File: config.mk
export PLATFORM = asap7
export DESIGN_NAME = page_serializer
export DESIGN_NICKNAME = d
export VERILOG_FILES = /design/src/rtl/page_serializer.sv
export SDC_FILE = /design/constraint.sdc
export NUM_CORES = 1
export LEC_CHECK = 0
export ABC_AREA = 1
export BUFFER_PORTS_ARGS = -buffer_cell BUFx2_ASAP7_75t_R
export CAP_MARGIN = 10
export CORE_UTILIZATION = 60
export CORNER = WC
export DETAILED_ROUTE_END_ITERATION = 7
export HOLD_SLACK_MARGIN = 10.0
export PLACE_DENSITY = 0.82
export SETUP_SLACK_MARGIN = 5.0
export SLEW_MARGIN = 20
export SYNTH_ARGS = -nofsm -noshare
export SYNTH_HDL_FRONTEND = slang
export SYNTH_SLANG_ARGS = --single-unit
File: constraint.sdc
# times in ps, capacitances in fF
create_clock -name clk -period 670 [get_ports clk]
set_input_delay 0 -clock clk [delete_from_list [all_inputs] [get_ports clk]]
set_output_delay 0 -clock clk [all_outputs]
set_load 1 [all_outputs]
File: src/rtl/page_serializer.sv
// Ping-pong page buffer that streams one N_WORDS page out one word per accepted cycle.
// Optional macro SERDES_LEAD_IN_EN emits LEAD_IN_WORDS zero words after every reset.
module page_serializer #(
   parameter int N_WORDS       = 16,
   parameter int WIDTH         = 32,
   parameter int LEAD_IN_WORDS = 11,
   parameter int CNT_W         = 13
) (
   input  logic                     clk,
   input  logic                     reset_n,
   input  logic [N_WORDS*WIDTH-1:0] din,
   input  logic                     din_valid,
   output logic                     din_ready,
   output logic [WIDTH-1:0]         dout,
   output logic                     dout_valid,
   input  logic                     dout_ready,
   output logic                     dout_first,
   output logic                     dout_last,
   output logic [CNT_W-1:0]         page_cnt
);

   localparam int IDX_W = (N_WORDS > 1) ? $clog2(N_WORDS) : 1;
   localparam int PW    = N_WORDS * WIDTH;

   if (LEAD_IN_WORDS < 1 || LEAD_IN_WORDS > 15) begin : g_lead_range
      $error("page_serializer: LEAD_IN_WORDS must be 1..15");
   end
   if (N_WORDS < 2 || N_WORDS > 32 || (N_WORDS & (N_WORDS - 1)) != 0) begin : g_words_range
      $error("page_serializer: N_WORDS must be a power of two in 2..32");
   end

   logic [PW-1:0]      slot_q [2];
   logic               wsel_q, wsel_d;
   logic               rsel_q, rsel_d;
   logic [IDX_W-1:0]   idx_q, idx_d;
   logic [1:0]         occ_q, occ_d;
   logic [CNT_W-1:0]   cnt_q, cnt_d;

   logic               lead_active;
   logic               page_valid;
   logic               load;
   logic               page_xfer;
   logic               last_xfer;
   logic [PW-1:0]      rd_page;
   logic [WIDTH-1:0]   words [N_WORDS];

`ifdef SERDES_LEAD_IN_EN
   logic [3:0] lead_q;

   assign lead_active = (lead_q != 4'd0);

   always_ff @(posedge clk or negedge reset_n) begin
      if (!reset_n) begin
         lead_q <= 4'(LEAD_IN_WORDS);
      end else if (lead_active && dout_ready) begin
         lead_q <= lead_q - 4'd1;
      end
   end
`else
   assign lead_active = 1'b0;
`endif

   // occupancy==2 means both slots hold pages; the drained slot is never the write target
   assign din_ready  = (occ_q != 2'd2);
   assign load       = din_valid && din_ready;
   assign page_valid = !lead_active && (occ_q != 2'd0);
   assign page_xfer  = page_valid && dout_ready;
   assign last_xfer  = page_xfer && (idx_q == IDX_W'(N_WORDS - 1));

   always_comb begin
      wsel_d = wsel_q ^ load;
      rsel_d = rsel_q ^ last_xfer;
      occ_d  = occ_q + 2'(load) - 2'(last_xfer);
      cnt_d  = cnt_q + CNT_W'(last_xfer);
      idx_d  = idx_q;
      if (last_xfer) begin
         idx_d = '0;
      end else if (page_xfer) begin
         idx_d = idx_q + IDX_W'(1);
      end
   end

   always_ff @(posedge clk or negedge reset_n) begin
      if (!reset_n) begin
         wsel_q <= 1'b0;
         rsel_q <= 1'b0;
         idx_q  <= '0;
         occ_q  <= 2'd0;
         cnt_q  <= '0;
      end else begin
         wsel_q <= wsel_d;
         rsel_q <= rsel_d;
         idx_q  <= idx_d;
         occ_q  <= occ_d;
         cnt_q  <= cnt_d;
      end
   end

   // Page storage needs no reset: outputs are masked by occupancy
   always_ff @(posedge clk) begin
      if (load) begin
         slot_q[wsel_q] <= din;
      end
   end

   assign rd_page = rsel_q ? slot_q[1] : slot_q[0];

   for (genvar gi = 0; gi < N_WORDS; gi++) begin : g_word
      assign words[gi] = rd_page[gi*WIDTH +: WIDTH];
   end

   assign dout_valid = lead_active || page_valid;
   assign dout       = page_valid ? words[idx_q] : '0;
   assign dout_first = page_valid && (idx_q == '0);
   assign dout_last  = page_valid && (idx_q == IDX_W'(N_WORDS - 1));
   assign page_cnt   = cnt_q;

endmodule

* Word-level counts from Yosys, hierarchy flattened
Memory sizes are Yosys's and may differ from the RTL's. Cells that the tools add are included.
Word-level totals: input port bits 516, memories 1, memory bits (writable) 1024, word-level logic and storage cells 33, latch bits 0, flip-flop bits (word level) 21, ROM bits 0
Memory list:
- slot_q | words 2, width 512, read ports 2, clocked after memory_dff 0, wr ports 1, line 32 | logic [PW-1:0] slot_q [2];
Cells by class: add/sub/neg operators 4, multiplexer cells 9, bitwise logic cells 3, shift operators 0, multiply operators 0, $lt $le $gt $ge 1, reduce and logical (&&, ||, !) cells 8, equal/unequal tests 2, div/mod/pow operators 0
Operator list (count):
- two-way mux 512 bit | 1
- binary-select mux 32 bit (select 4 bit) | 1
- two-way mux 32 bit | 3
- adder 13 x 1 -> 13 bit | 1
- two-way mux 4 bit | 2
- greater-or-equal comparator 5 bit (second input constant) | 1
- logical AND 1 bit | 5
- NOT 4 -> 5 bit | 1
- adder 4 x 1 -> 4 bit (second input constant) | 1
- == test 4 bit (second input constant) | 1
- logical NOT 4 bit | 1
- nonzero test 2 bit | 2
- adder 2 x 1 -> 2 bit | 1
- two-way mux 1 bit | 2
- inequality test 2 bit (second input constant) | 1
- subtractor 2 x 1 -> 2 bit | 1
- XOR 1 bit | 2

* Longest topological paths before layout
Gate-level depths: netlist of run 1. An unclocked memory read counts as a cell.
word-level depth 6, gate-level depth with buffers 10, mapped depth without buffers 7

* Least setup slack after synthesis of run 1
No wires, ideal clock.
kind reg-to-reg, start register occ_q[0], end memory slot_q[0][226] (netlist name), stages on the path, launching flop included 10, buffers on the path 3, path slack 224.1 ps, data arrival time 417.6 ps, clock period less this slack 445.9 ps, setup time 28.3 ps, cells stage by stage DFFASRHQNx1 -> NAND2x2 -> NAND2x2 -> INVx1 -> NAND2x2 -> BUFx3 -> BUFx6f -> BUFx3 -> NAND2x1 -> OA21x2
Between the ends: word-level cells in the longest chain between the ends 4
Ends and longest elaborated chain:
- from (decl) | line 36 | logic [1:0] occ_q, occ_d;
- from (signal assigned) | line 88 | occ_q <= 2'd0;
- from (signal assigned) | line 94 | occ_q <= occ_d;
- inequality test 2 bit | line 64 | assign din_ready = (occ_q != 2'd2);
- net din_ready | line 13 | output logic din_ready,
- logical AND 1 bit | line 65 | assign load = din_valid && din_ready;
- two-way mux 1 bit | line 101 | if (load) begin
- two-way mux 1 bit (not written as such) | line 102 | slot_q[wsel_q] <= din;
- to (decl) | line 32
The timed path passes the listed nets, and every way through them passes these cells.

* Final worst setup path of run 1
start register rsel_q, end output port dout[5]
Between the ends: word-level cells in the longest chain between the ends 5
Ends and longest elaborated chain:
- from (decl) | line 34 | logic rsel_q, rsel_d;
- from (signal assigned) | line 92 | rsel_q <= rsel_d;
- two-way mux 512 bit | line 106 | assign rd_page = rsel_q ? slot_q[1] : slot_q[0];
- binary-select mux 32 bit (select 4 bit) | line 113 | assign dout = page_valid ? words[idx_q] : '0;
- two-way mux 32 bit (not written as such) (2 in series) | line 113
- two-way mux 32 bit | line 113
- to (decl) | line 14 | output logic [WIDTH-1:0] dout,
Every way passes these cells. The select of a mux whose other input is x is not followed.

==> metrics.cfg, run 1 <==
[floorplan]
core_area_um2 = 1230
io_pins = 565
die_area_um2 = 1390
die_width_um = 37.2
start_util = 0.603
rows = 130
die_h_um = 37.2

[critical_path]
critPathSlowestCell = DFFASRHQNx1
critPathMostFrequentCell = OAI21x1
crit_required_ps = 670
cp_cell_sequence = BUFx6f, BUFx16f, BUFx8, AND2x2, AOI211x1, OAI21x1, NOR2x1, OAI21x1, NAND2x1, BUFx3
reg2reg_slack_ps = 36
end_kind = output pin
r2r_end = slot_q[0][430]
critPathKind = flop to output pin
startpoint_type = flop
max_stage_delay_ps = 94
ff2ff_path_depth = 8
worstPathArrival_ps = 687
cp_max_fo = 17
r2r-start = occ_q[1]

[layout]
fillers = 3858
seqCellArea_um2 = 307
final_common_cell = BUFx2
layout-drive-gt1-share = 0.567
syn_to_final_growth_pct = 36.8
fin_area_um2 = 1020
multi_input_area_um2 = 390
n_antenna_cell = 0
postLayoutCoreUtil = 0.826
nets = 9332
final_cell_mix = BUFx2 (3,443), NAND2x1 (1,067), DFFHQNx1 (1,024)
stdcell_count = 9189

[clock_network]
cts_buffers = 57
path_clk_slew_ps = 26
clockBufferDepth = 3
clk_latency_ps = 163
clock-sinks = 1045
htreeDepth = 2
root_buffer = BUFx8
cts_tree = built

[detailed_routing]
num_vias = 72187
post_drt_wl_per_cell_um = 3.15
wl_m4_um = 4810
viasPerCell = 7.86
wl_m2_um = 7660
wl_m3_um = 14400
wl_um = 29000
drtAntennaViolNets = 0
drc_errors = 0
drt_pass1_iterations = 4
drt_iter0_drc = 1817

[global_routing]
grt_pass1_wl_um = 31500
grt_use_m4 = 0.0674
m3_usage = 0.361
grt.total_usage = 0.183
grt_most_used_layer = M2
grt_max_degree = 74
grt_overflow = 0
grt_pass1_vias = 53492
grt_util_m2 = 0.415

[synthesis]
yosysTopAreaCell = DFFHQNx1
async_flop_share = 0.0201
synth_comb_area_leader = compound AO/OA/AOI/OAI gates
syn_inst = 5575
ys_ff_latch = 1045
postSynthAreaPerCell_um2 = 0.134
synth_seq_area_share = 0.412
ys_top_cells_by_area = DFFHQNx1 (40%), OA21x2 (13%), NAND2x1 (13%)
ys.flop_type = DFFHQNx1
synth_top_area_frac = 0.401
synth_xor_area_frac = 0.00323
synthSimpleGateAreaFrac = 0.218
synth_cell_type_count = 27
synthAdderAreaFrac = 0
syn_area_um2 = 745
synth_compound_area_frac = 0.302
yosysWarnings = 1

[placement]
routabilityCongestion = 0.605
place_inst = 6231
dp_slack_ps = 87.6
hpwl_um = 14200
port_buffers = 564
postPlaceCellArea_um2 = 779

[power_and_ir_drop]
powerDensity_nw_per_um2 = 9800
p_leak_nw = 11700
vdd_drop_max_v = 0.00507
total_power_mw = 9.98

[run]
drv_cap = 0

[hold_path]
holdPathEnd = slot_q[0][284]
hold_path_depth = 2
hold_start = din[284]
hold_class = input pin to flop

[sta]
clock-skew-final_ps = 19.7
worstMarginPinSlew_ps = 256
finalCriticalPeriod_ps = 687
fin_crit_sh = 1.03
slew_headroom = 0.201
rsz0062_at_grt = true
max_freq_ghz = 1.45
hold_viol = 292
setup_tns_ps = -108
setup_viol = 19
setup_ws_ps = -17.3
finalMaxSlewViolations = 0
holdWs_ps = -119

[status]
violations = hold timing, setup timing
run_status = finished, violations left

synth_stat cells (all sizes together) (15+ instances only):
master	instances
OA21	919
DFFHQN	1024
NOR2	385
AOI21	161
DFFASRHQN	21
AND2	358
OAI21	399
BUF	442
AOI211	244
INV	246
XOR2	15
AO21	265
NAND2	1076
flip-flops by register name, summed over array words and instances, names as in the netlist:
signal	count
page_cnt	13
idx_q	4
slot_q	1024
occ_q	2
rsel_q	1
wsel_q	1
worst max path at each step:
| stage | startpoint | end | slack (ps) |
|---|---|---|---|
| detailed placement | idx_q[0] | dout[17] | 88 |
| floorplan | occ_q[0] | slot_q[0][226] | 224 |
| global placement | idx_q[0] | dout[17] | 93 |
| finish | rsel_q | dout[5] | -17 |
| global route | rsel_q | dout[5] | -33 |
| CTS | idx_q[1] | dout[17] | -7 |
worst max-delay path: cells and delay by family, from the launching register on:
kind            cells  cell delay, ps
simple gates        3             121
buf+inv             4             201
compound gates      3              81
flops               1              94
final cells by class:
cell class              count  area share
multi-input cells        3841       0.383
flip-flops and latches   1045       0.301
repair buffers           3601       0.271
clock buffers              99      0.0226
inverters                 246      0.0108
well taps                 326     0.00933
tie cells                  21    0.000902
clock inverters             7    0.000630
repair inverters            3    0.000272
metal layers:
layer  share of wire  vias to the layer above
M1                 -                    24795
M2              0.26                    37580
M3              0.50                     8228
M4              0.17                     1532
M5             0.070                       36
M6            0.0018                       16
M7            0.0011                        -
kinds of logic (layout without fill, tap and decap cells):
kind of cell              Yosys count  after routing
AOI/OAI and AO/OA                1988           1988
and+or+nand+nor                  1838           1838
DFF                              1045           1045
buffers and inverters             688           3956
xor gates and xnor gates           15             15
other                               1             21
report_power, final:
part / internal, mW / leakage (nW) / switching (mW)
Combinational: 2.57 / 7850 / 2.97
Clock: 0.557 / 492 / 0.535
Sequential: 2.78 / 3360 / 0.551
Total: 5.91 / 11700 / 4.06
what timing repair did:
item                                   4_1_cts  5_1_grt
hold buffers                              1273     1532
setup endpoints to repair                   32       32
gates cloned                                 5       20
pin swaps                                   27       43
resized for setup                           67      102
endpoints found under the hold margin     1065      721
setup buffers                               19        7
No activity file was read; power rests on OpenSTA's default activity.
==> run 2: changes to the inputs <==
CORE_ASPECT_RATIO = 1.1   (was unset)
==> run 2 against run 1 <==
  * The flow still finishes with violations (hold timing, setup timing)
  * Count of clock-buffer cells in the layout is 9 lower
  * Critical path depth is 1 higher
  * Register-to-register slack worse by 16 ps
  * Cell count is 0.33% higher
  * Clock skew is 2.3 ps higher
  * Maximum frequency is 1.7% lower
  * Global-route usage is 0.24 points lower
  * Via count is 0.26% lower
  * Largest cell class unchanged
  * Largest power group unchanged
  * Highest routed layer unchanged
==> metrics.cfg, run 2 (same netlist as run 1, synthesis figures left out) <==
[status]
run_status = finished, violations left
violations = hold timing, setup timing

[sta]
hold_viol = 277  ; -5.1%
finalMaxSlewViolations = 0  ; unchanged
clock-skew-final_ps = 22.0  ; +2.28 ps
holdWs_ps = -123  ; -3.90 ps
max_freq_ghz = 1.43  ; -1.7%
finalCriticalPeriod_ps = 700  ; +12.2 ps
worstMarginPinSlew_ps = 247  ; -8.31 ps
rsz0062_at_grt = true
slew_headroom = 0.227  ; +0.0260
setup_viol = 25  ; +6
setup_ws_ps = -29.5  ; -12.2 ps
fin_crit_sh = 1.04  ; +0.0183

[layout]
postLayoutCoreUtil = 0.830  ; +0.00418
fin_area_um2 = 1020  ; +0.30%
nets = 9350  ; +0.19%
final_common_cell = BUFx2
largest_register_ffs = 1024  ; unchanged
n_antenna_cell = 0  ; unchanged
syn_to_final_growth_pct = 37.2
top_register = slot_q
final_cell_mix = BUFx2 (3,449), NAND2x1 (1,065), DFFHQNx1 (1,024)
layout-drive-gt1-share = 0.567  ; +0.000845
fillers = 3769  ; -2.3%

[critical_path]
end_kind = output pin
worstPathArrival_ps = 700  ; +12 ps
cp_cell_sequence = BUFx3, BUFx12f, BUFx12f, BUFx8, AND2x2, AOI211x1, OAI21x1, NAND2x1, OAI21x1, NAND2x1, BUFx3
ff2ff_path_depth = 10  ; +2
critPathKind = flop to output pin
startpoint_type = flop
cp_max_fo = 12  ; -5
max_stage_delay_ps = 102  ; +8 ps
reg2reg_slack_ps = 20  ; -16 ps
critPathSlowestCell = DFFASRHQNx1
crit_required_ps = 670  ; about the same
r2r-start = occ_q[0]
r2r_end = slot_q[1][507]

[hold_path]
hold_class = input pin to flop
holdPathEnd = slot_q[1][509]
hold_start = din[509]
hold_path_depth = 3  ; +1

[clock_network]
cts_tree = built
path_clk_slew_ps = 27  ; +2 ps
cts_buffers = 57  ; unchanged
root_buffer = BUFx8
clock-sinks = 1045  ; unchanged
clk_latency_ps = 165  ; +2 ps
htreeDepth = 2  ; unchanged
clockBufferDepth = 3  ; unchanged

[floorplan]
start_util = 0.605  ; +0.00124
io_pins = 565  ; unchanged
die_area_um2 = 1390  ; about the same
rows = 136  ; +4.6%
die_h_um = 38.9  ; +4.6%
core_area_um2 = 1230  ; -0.21%
die_width_um = 35.6  ; -4.4%

[run]
drv_cap = 0  ; unchanged

[detailed_routing]
drc_errors = 0  ; unchanged
drtAntennaViolNets = 0  ; unchanged
wl_um = 28700  ; -0.70%
drt_iter0_drc = 1625  ; -11%
viasPerCell = 7.81  ; -0.59%
post_drt_wl_per_cell_um = 3.12  ; -1.0%
num_vias = 71999  ; -0.26%
drt_pass1_iterations = 8  ; +4

[power_and_ir_drop]
p_leak_nw = 11700  ; +0.36%
powerDensity_nw_per_um2 = 9810  ; +0.16%
total_power_mw = 10.0  ; +0.46%
vdd_drop_max_v = 0.00440  ; -13%

[placement]
postPlaceCellArea_um2 = 778  ; about the same
port_buffers = 564  ; unchanged
routabilityCongestion = 0.616  ; +1.9%
hpwl_um = 14200  ; -0.41%

[global_routing]
grt.total_usage = 0.180  ; -0.00242
grt_pass1_wl_um = 31200  ; -1.1%
grt_overflow = 0  ; unchanged
grt_pass1_vias = 52746  ; -1.4%
grt_max_degree = 78  ; +5.4%

## run 2: cell types whose count changed in the layout (fill, tap and decap cells not counted), sizes merged
cell     previous run  this run
BUF              3700      3710
INV               256       259
CKINVDC             0         2
## run 2: report_power, final
group | switching (mW) | internal (mW)
logic | 2.97 | 2.60
registers | 0.546 | 2.78
clock network | 0.544 | 0.575
## run 2: what timing repair did
item | in CTS | in global routing
hold buffers | 1274 | 1538
hold endpoints to repair | 1065 | 717
setup buffers | 12 | 25
setup endpoints to repair | 32 | 32
gates resized for setup | 88 | 106
cloned | 4 | 18
pin swaps | 2 | 111
## run 2: metrics by stage
stage	std cells	hold WS (ps)	setup slack [ps]	TNS [ps]
after global placement	6243	34.1	102	0
after global routing	9219	-126	-37.4	-576
after CTS	7638	-129	2.84	0
after floorplan	5595	-28.2	224	0
after detailed placement	6245	34.1	107	0
final	9219	-123	-29.5	-193
## run 2: how the worst max path moves through the flow
stage	from	end	slack, ps	cells past startpoint
4_1_cts	idx_q[0]	dout[29]	3	9
3_5_place_dp	rsel_q	dout[9]	107	8
3_3_place_gp	rsel_q	dout[9]	102	8
6_report	rsel_q	dout[23]	-30	11
5_1_grt	rsel_q	dout[23]	-37	11
2_1_floorplan	occ_q[0]	slot_q[0][226]	224	9
## run 2: layout make-up
type | count | area [um^2] | share of cell area
timing repair inverter | 2 | 0.146 | 0.000143
tap | 341 | 9.94 | 0.00973
multi-input combinational | 3841 | 391 | 0.383
tie | 21 | 0.919 | 0.000899
clock inverter | 13 | 1.60 | 0.00157
timing repair buffer | 3620 | 277 | 0.271
sequential | 1045 | 307 | 0.300
inverter | 246 | 11.1 | 0.0108
clock buffer | 90 | 23.2 | 0.0227
## run 2: layer usage
metal,track usage,routed length [um],vias up
M4,0.0722,4840,1516
M3,0.354,14100,8242
M2,0.409,7540,37315
M7,0.00163,113,-
M1,-,-,24828
M5,0.0490,2080,62
M6,0.0000885,55,36
## run 2: critical path: cells and delay by family (launching register included)
kind                   cells  cell delay, ps
AND/OR/NAND/NOR            3             112
AO/OA/AOI/OAI              3             104
buffers and inverters      5             202
flip-flops                 1             102
==> run 3: changes to the inputs <==
CORE_UTILIZATION = 50   (was 60)
PLACE_DENSITY = 0.71   (was 0.82)
TNS_END_PERCENT = 30   (was unset)
==> run 3 against run 2 <==
  * The flow still finishes with violations (hold timing, setup timing)
  * Clock power is essentially flat
  * Routed wire length shrank 12%
  * Via count decreased by 6.2%
  * Flip-flop and latch count unchanged
  * Die area up 19%
  * First-iteration DRC count down 25%
  * Total power decreased by 1.9%
  * Critical path type unchanged
  * Largest cell class unchanged
==> metrics.cfg, run 3 (same netlist as run 1, synthesis figures left out) <==
[status]
run_status = finished, violations left
violations = hold timing, setup timing

[layout]
largest_register_ffs = 1024  ; unchanged
nets = 9361  ; +0.12%
final_cell_mix = BUFx2 (3,464), NAND2x1 (1,063), DFFHQNx1 (1,024)
stdcell_count = 9268  ; +0.53%
layout-drive-gt1-share = 0.569  ; +0.00161
final_common_cell = BUFx2
syn_to_final_growth_pct = 38.0
n_antenna_cell = 0  ; unchanged
top_register = slot_q

[global_routing]
grt_overflow = 0  ; unchanged
grt_max_degree = 82  ; +5.1%
grt_pass1_vias = 51214  ; -2.9%
grt_pass1_wl_um = 31000  ; -0.58%
grt.total_usage = 0.151  ; -0.0289

[power_and_ir_drop]
p_int_mw = 5.99  ; +0.54%
swShare = 0.390  ; -0.0149
vdd_drop_max_v = 0.00449  ; +2.1%
powerDensity_nw_per_um2 = 9570  ; -2.5%
p_leak_nw = 11800  ; +0.81%
pwr-share-comb = 0.552  ; -0.004
p_clk_frac = 0.114  ; +0.002
seqPwrFrac = 0.334  ; +0.002
p_switching_mw = 3.84  ; -5.5%

[clock_network]
clock-sinks = 1045  ; unchanged
htreeDepth = 2  ; unchanged
path_clk_slew_ps = 27  ; about the same
root_buffer = BUFx8
clk_latency_ps = 166  ; about the same
cts_buffers = 58  ; +1.8%
clockBufferDepth = 3  ; unchanged
cts_tree = built

[critical_path]
crit_required_ps = 670  ; about the same
worstPathArrival_ps = 682  ; -18 ps
r2r_end = slot_q[1][508]
end_kind = output pin
ff2ff_path_depth = 9  ; -1
reg2reg_slack_ps = 33  ; +13 ps
critPathKind = flop to output pin
r2r-start = occ_q[1]
startpoint_type = flop
cp_max_fo = 25  ; +13

[placement]
dp_slack_ps = 95.2  ; -12.1 ps
place_inst = 6274  ; +0.46%
hpwl_um = 14700  ; +4.1%
routabilityCongestion = 0.616  ; about the same
port_buffers = 564  ; unchanged

[floorplan]
core_area_um2 = 1480  ; +20%
die_area_um2 = 1650  ; +19%
rows = 149  ; +9.6%
io_pins = 565  ; unchanged
die_width_um = 38.8  ; +9.0%
die_h_um = 42.5  ; +9.1%
start_util = 0.504  ; -0.101

[hold_path]
holdPathEnd = slot_q[1][378]
hold_class = input pin to flop
hold_path_depth = 2  ; -1
hold_start = din[378]

[sta]
setup_ws_ps = -11.6  ; +17.9 ps
finalCriticalPeriod_ps = 682  ; -17.9 ps
finalMaxSlewViolations = 0  ; unchanged
rsz0062_at_grt = true
holdWs_ps = -120  ; +3.00 ps
setup_viol = 10  ; -60%
max_freq_ghz = 1.47  ; +2.6%
slew_headroom = 0.225  ; -0.00125
hold_viol = 273  ; -1.4%
fin_crit_sh = 1.02  ; -0.0268
clock-skew-final_ps = 20.3  ; -1.62 ps
worstMarginPinSlew_ps = 248  ; +0.400 ps

[detailed_routing]
drc_errors = 0  ; unchanged
drt_iter0_drc = 1215  ; -25%
num_vias = 67511  ; -6.2%
post_drt_wl_per_cell_um = 2.73  ; -13%
viasPerCell = 7.28  ; -6.7%
wl_um = 25300  ; -12%
drtAntennaViolNets = 0  ; unchanged
drt_pass1_iterations = 4  ; -4

[run]
drv_cap = 0  ; unchanged

[run 3: cell count changes in the layout (fill, tap and decap cells not counted), sizes merged]
cell     delta
BUF        +14
CKINVDC     +2
INV         +1
[run 3: timing repair]
action,CTS,global route
hold buffers,1281,1547
pin swaps,12,102
endpoints found under the hold margin,1065,710
gates cloned,2,18
endpoints found under the setup margin,32,33
resized for setup,68,145
setup buffers,17,19
[run 3: critical path, stage by stage, from the launching register on]
cell         delay [ps]
DFFASRHQNx1          95
BUFx6f               45
BUFx6f               32
BUFx2                31
BUFx8                54
AOI21x1              24
AO21x1               42
NOR2x1               49
NOR2x1               49
OAI21x1              30
NAND2x1              18
BUFx2                35
[run 3: power by group through the flow]
stage               clock, mW  sequential [mW]  combinational [mW]
floorplan                   0             3.25                3.81
global placement            0             3.31                4.45
detailed placement          0             3.31                4.48
CTS                      1.12             3.25                4.80
global route             1.16             3.32                5.61
finish                   1.12             3.28                5.43
[run 3: cell type report]
cell class	count	area [um^2]
Tap cell	373	10.9
Multi-Input combinational cell	3841	392
Timing Repair inverter	3	0.277
Tie cell	21	0.919
Sequential cell	1045	307
Fill cell	6336	450
Inverter	246	11.0
Timing Repair Buffer	3629	280
Clock buffer	95	23.5
Clock inverter	15	2.42
[run 3: how the worst max path moves through the flow]
stage | start | to | slack, ps | depth (start not counted)
3_3_place_gp | rsel_q | dout[14] | 95 | 9
6_report | rsel_q | dout[4] | -12 | 11
4_1_cts | rsel_q | dout[14] | -13 | 9
3_5_place_dp | rsel_q | dout[14] | 95 | 9
2_1_floorplan | occ_q[0] | slot_q[0][226] | 224 | 9
5_1_grt | rsel_q | dout[2] | -26 | 11
[run 3: metal layers]
layer  wire, um  up-vias  share of wire  GRT usage
M7           14        -        0.00055          0
M6           28        8         0.0011          0
M5          698       20          0.028     0.0203
M4         4040      656           0.16     0.0717
M3        12000     5835           0.47      0.277
M2         8540    36136           0.34      0.376
M1            -    24856              -          -
[run 3: per-stage QoR]
| stage | utilization | setup TNS (ps) | cell area, um^2 | hold slack [ps] | total power [mW] |
|---|---|---|---|---|---|
| after floorplan | - | 0 | 745 | -28.2 | 7.06 |
| after global placement | 0.528 | 0 | 780 | 33.6 | 7.76 |
| after detailed placement | 0.528 | 0 | 780 | 33.1 | 7.78 |
| after CTS | 0.612 | -67.3 | 903 | -135 | 9.17 |
| after global routing | 0.695 | -554 | 1030 | -130 | 10.1 |
| final | 0.695 | -53.5 | 1030 | -120 | 9.83 |
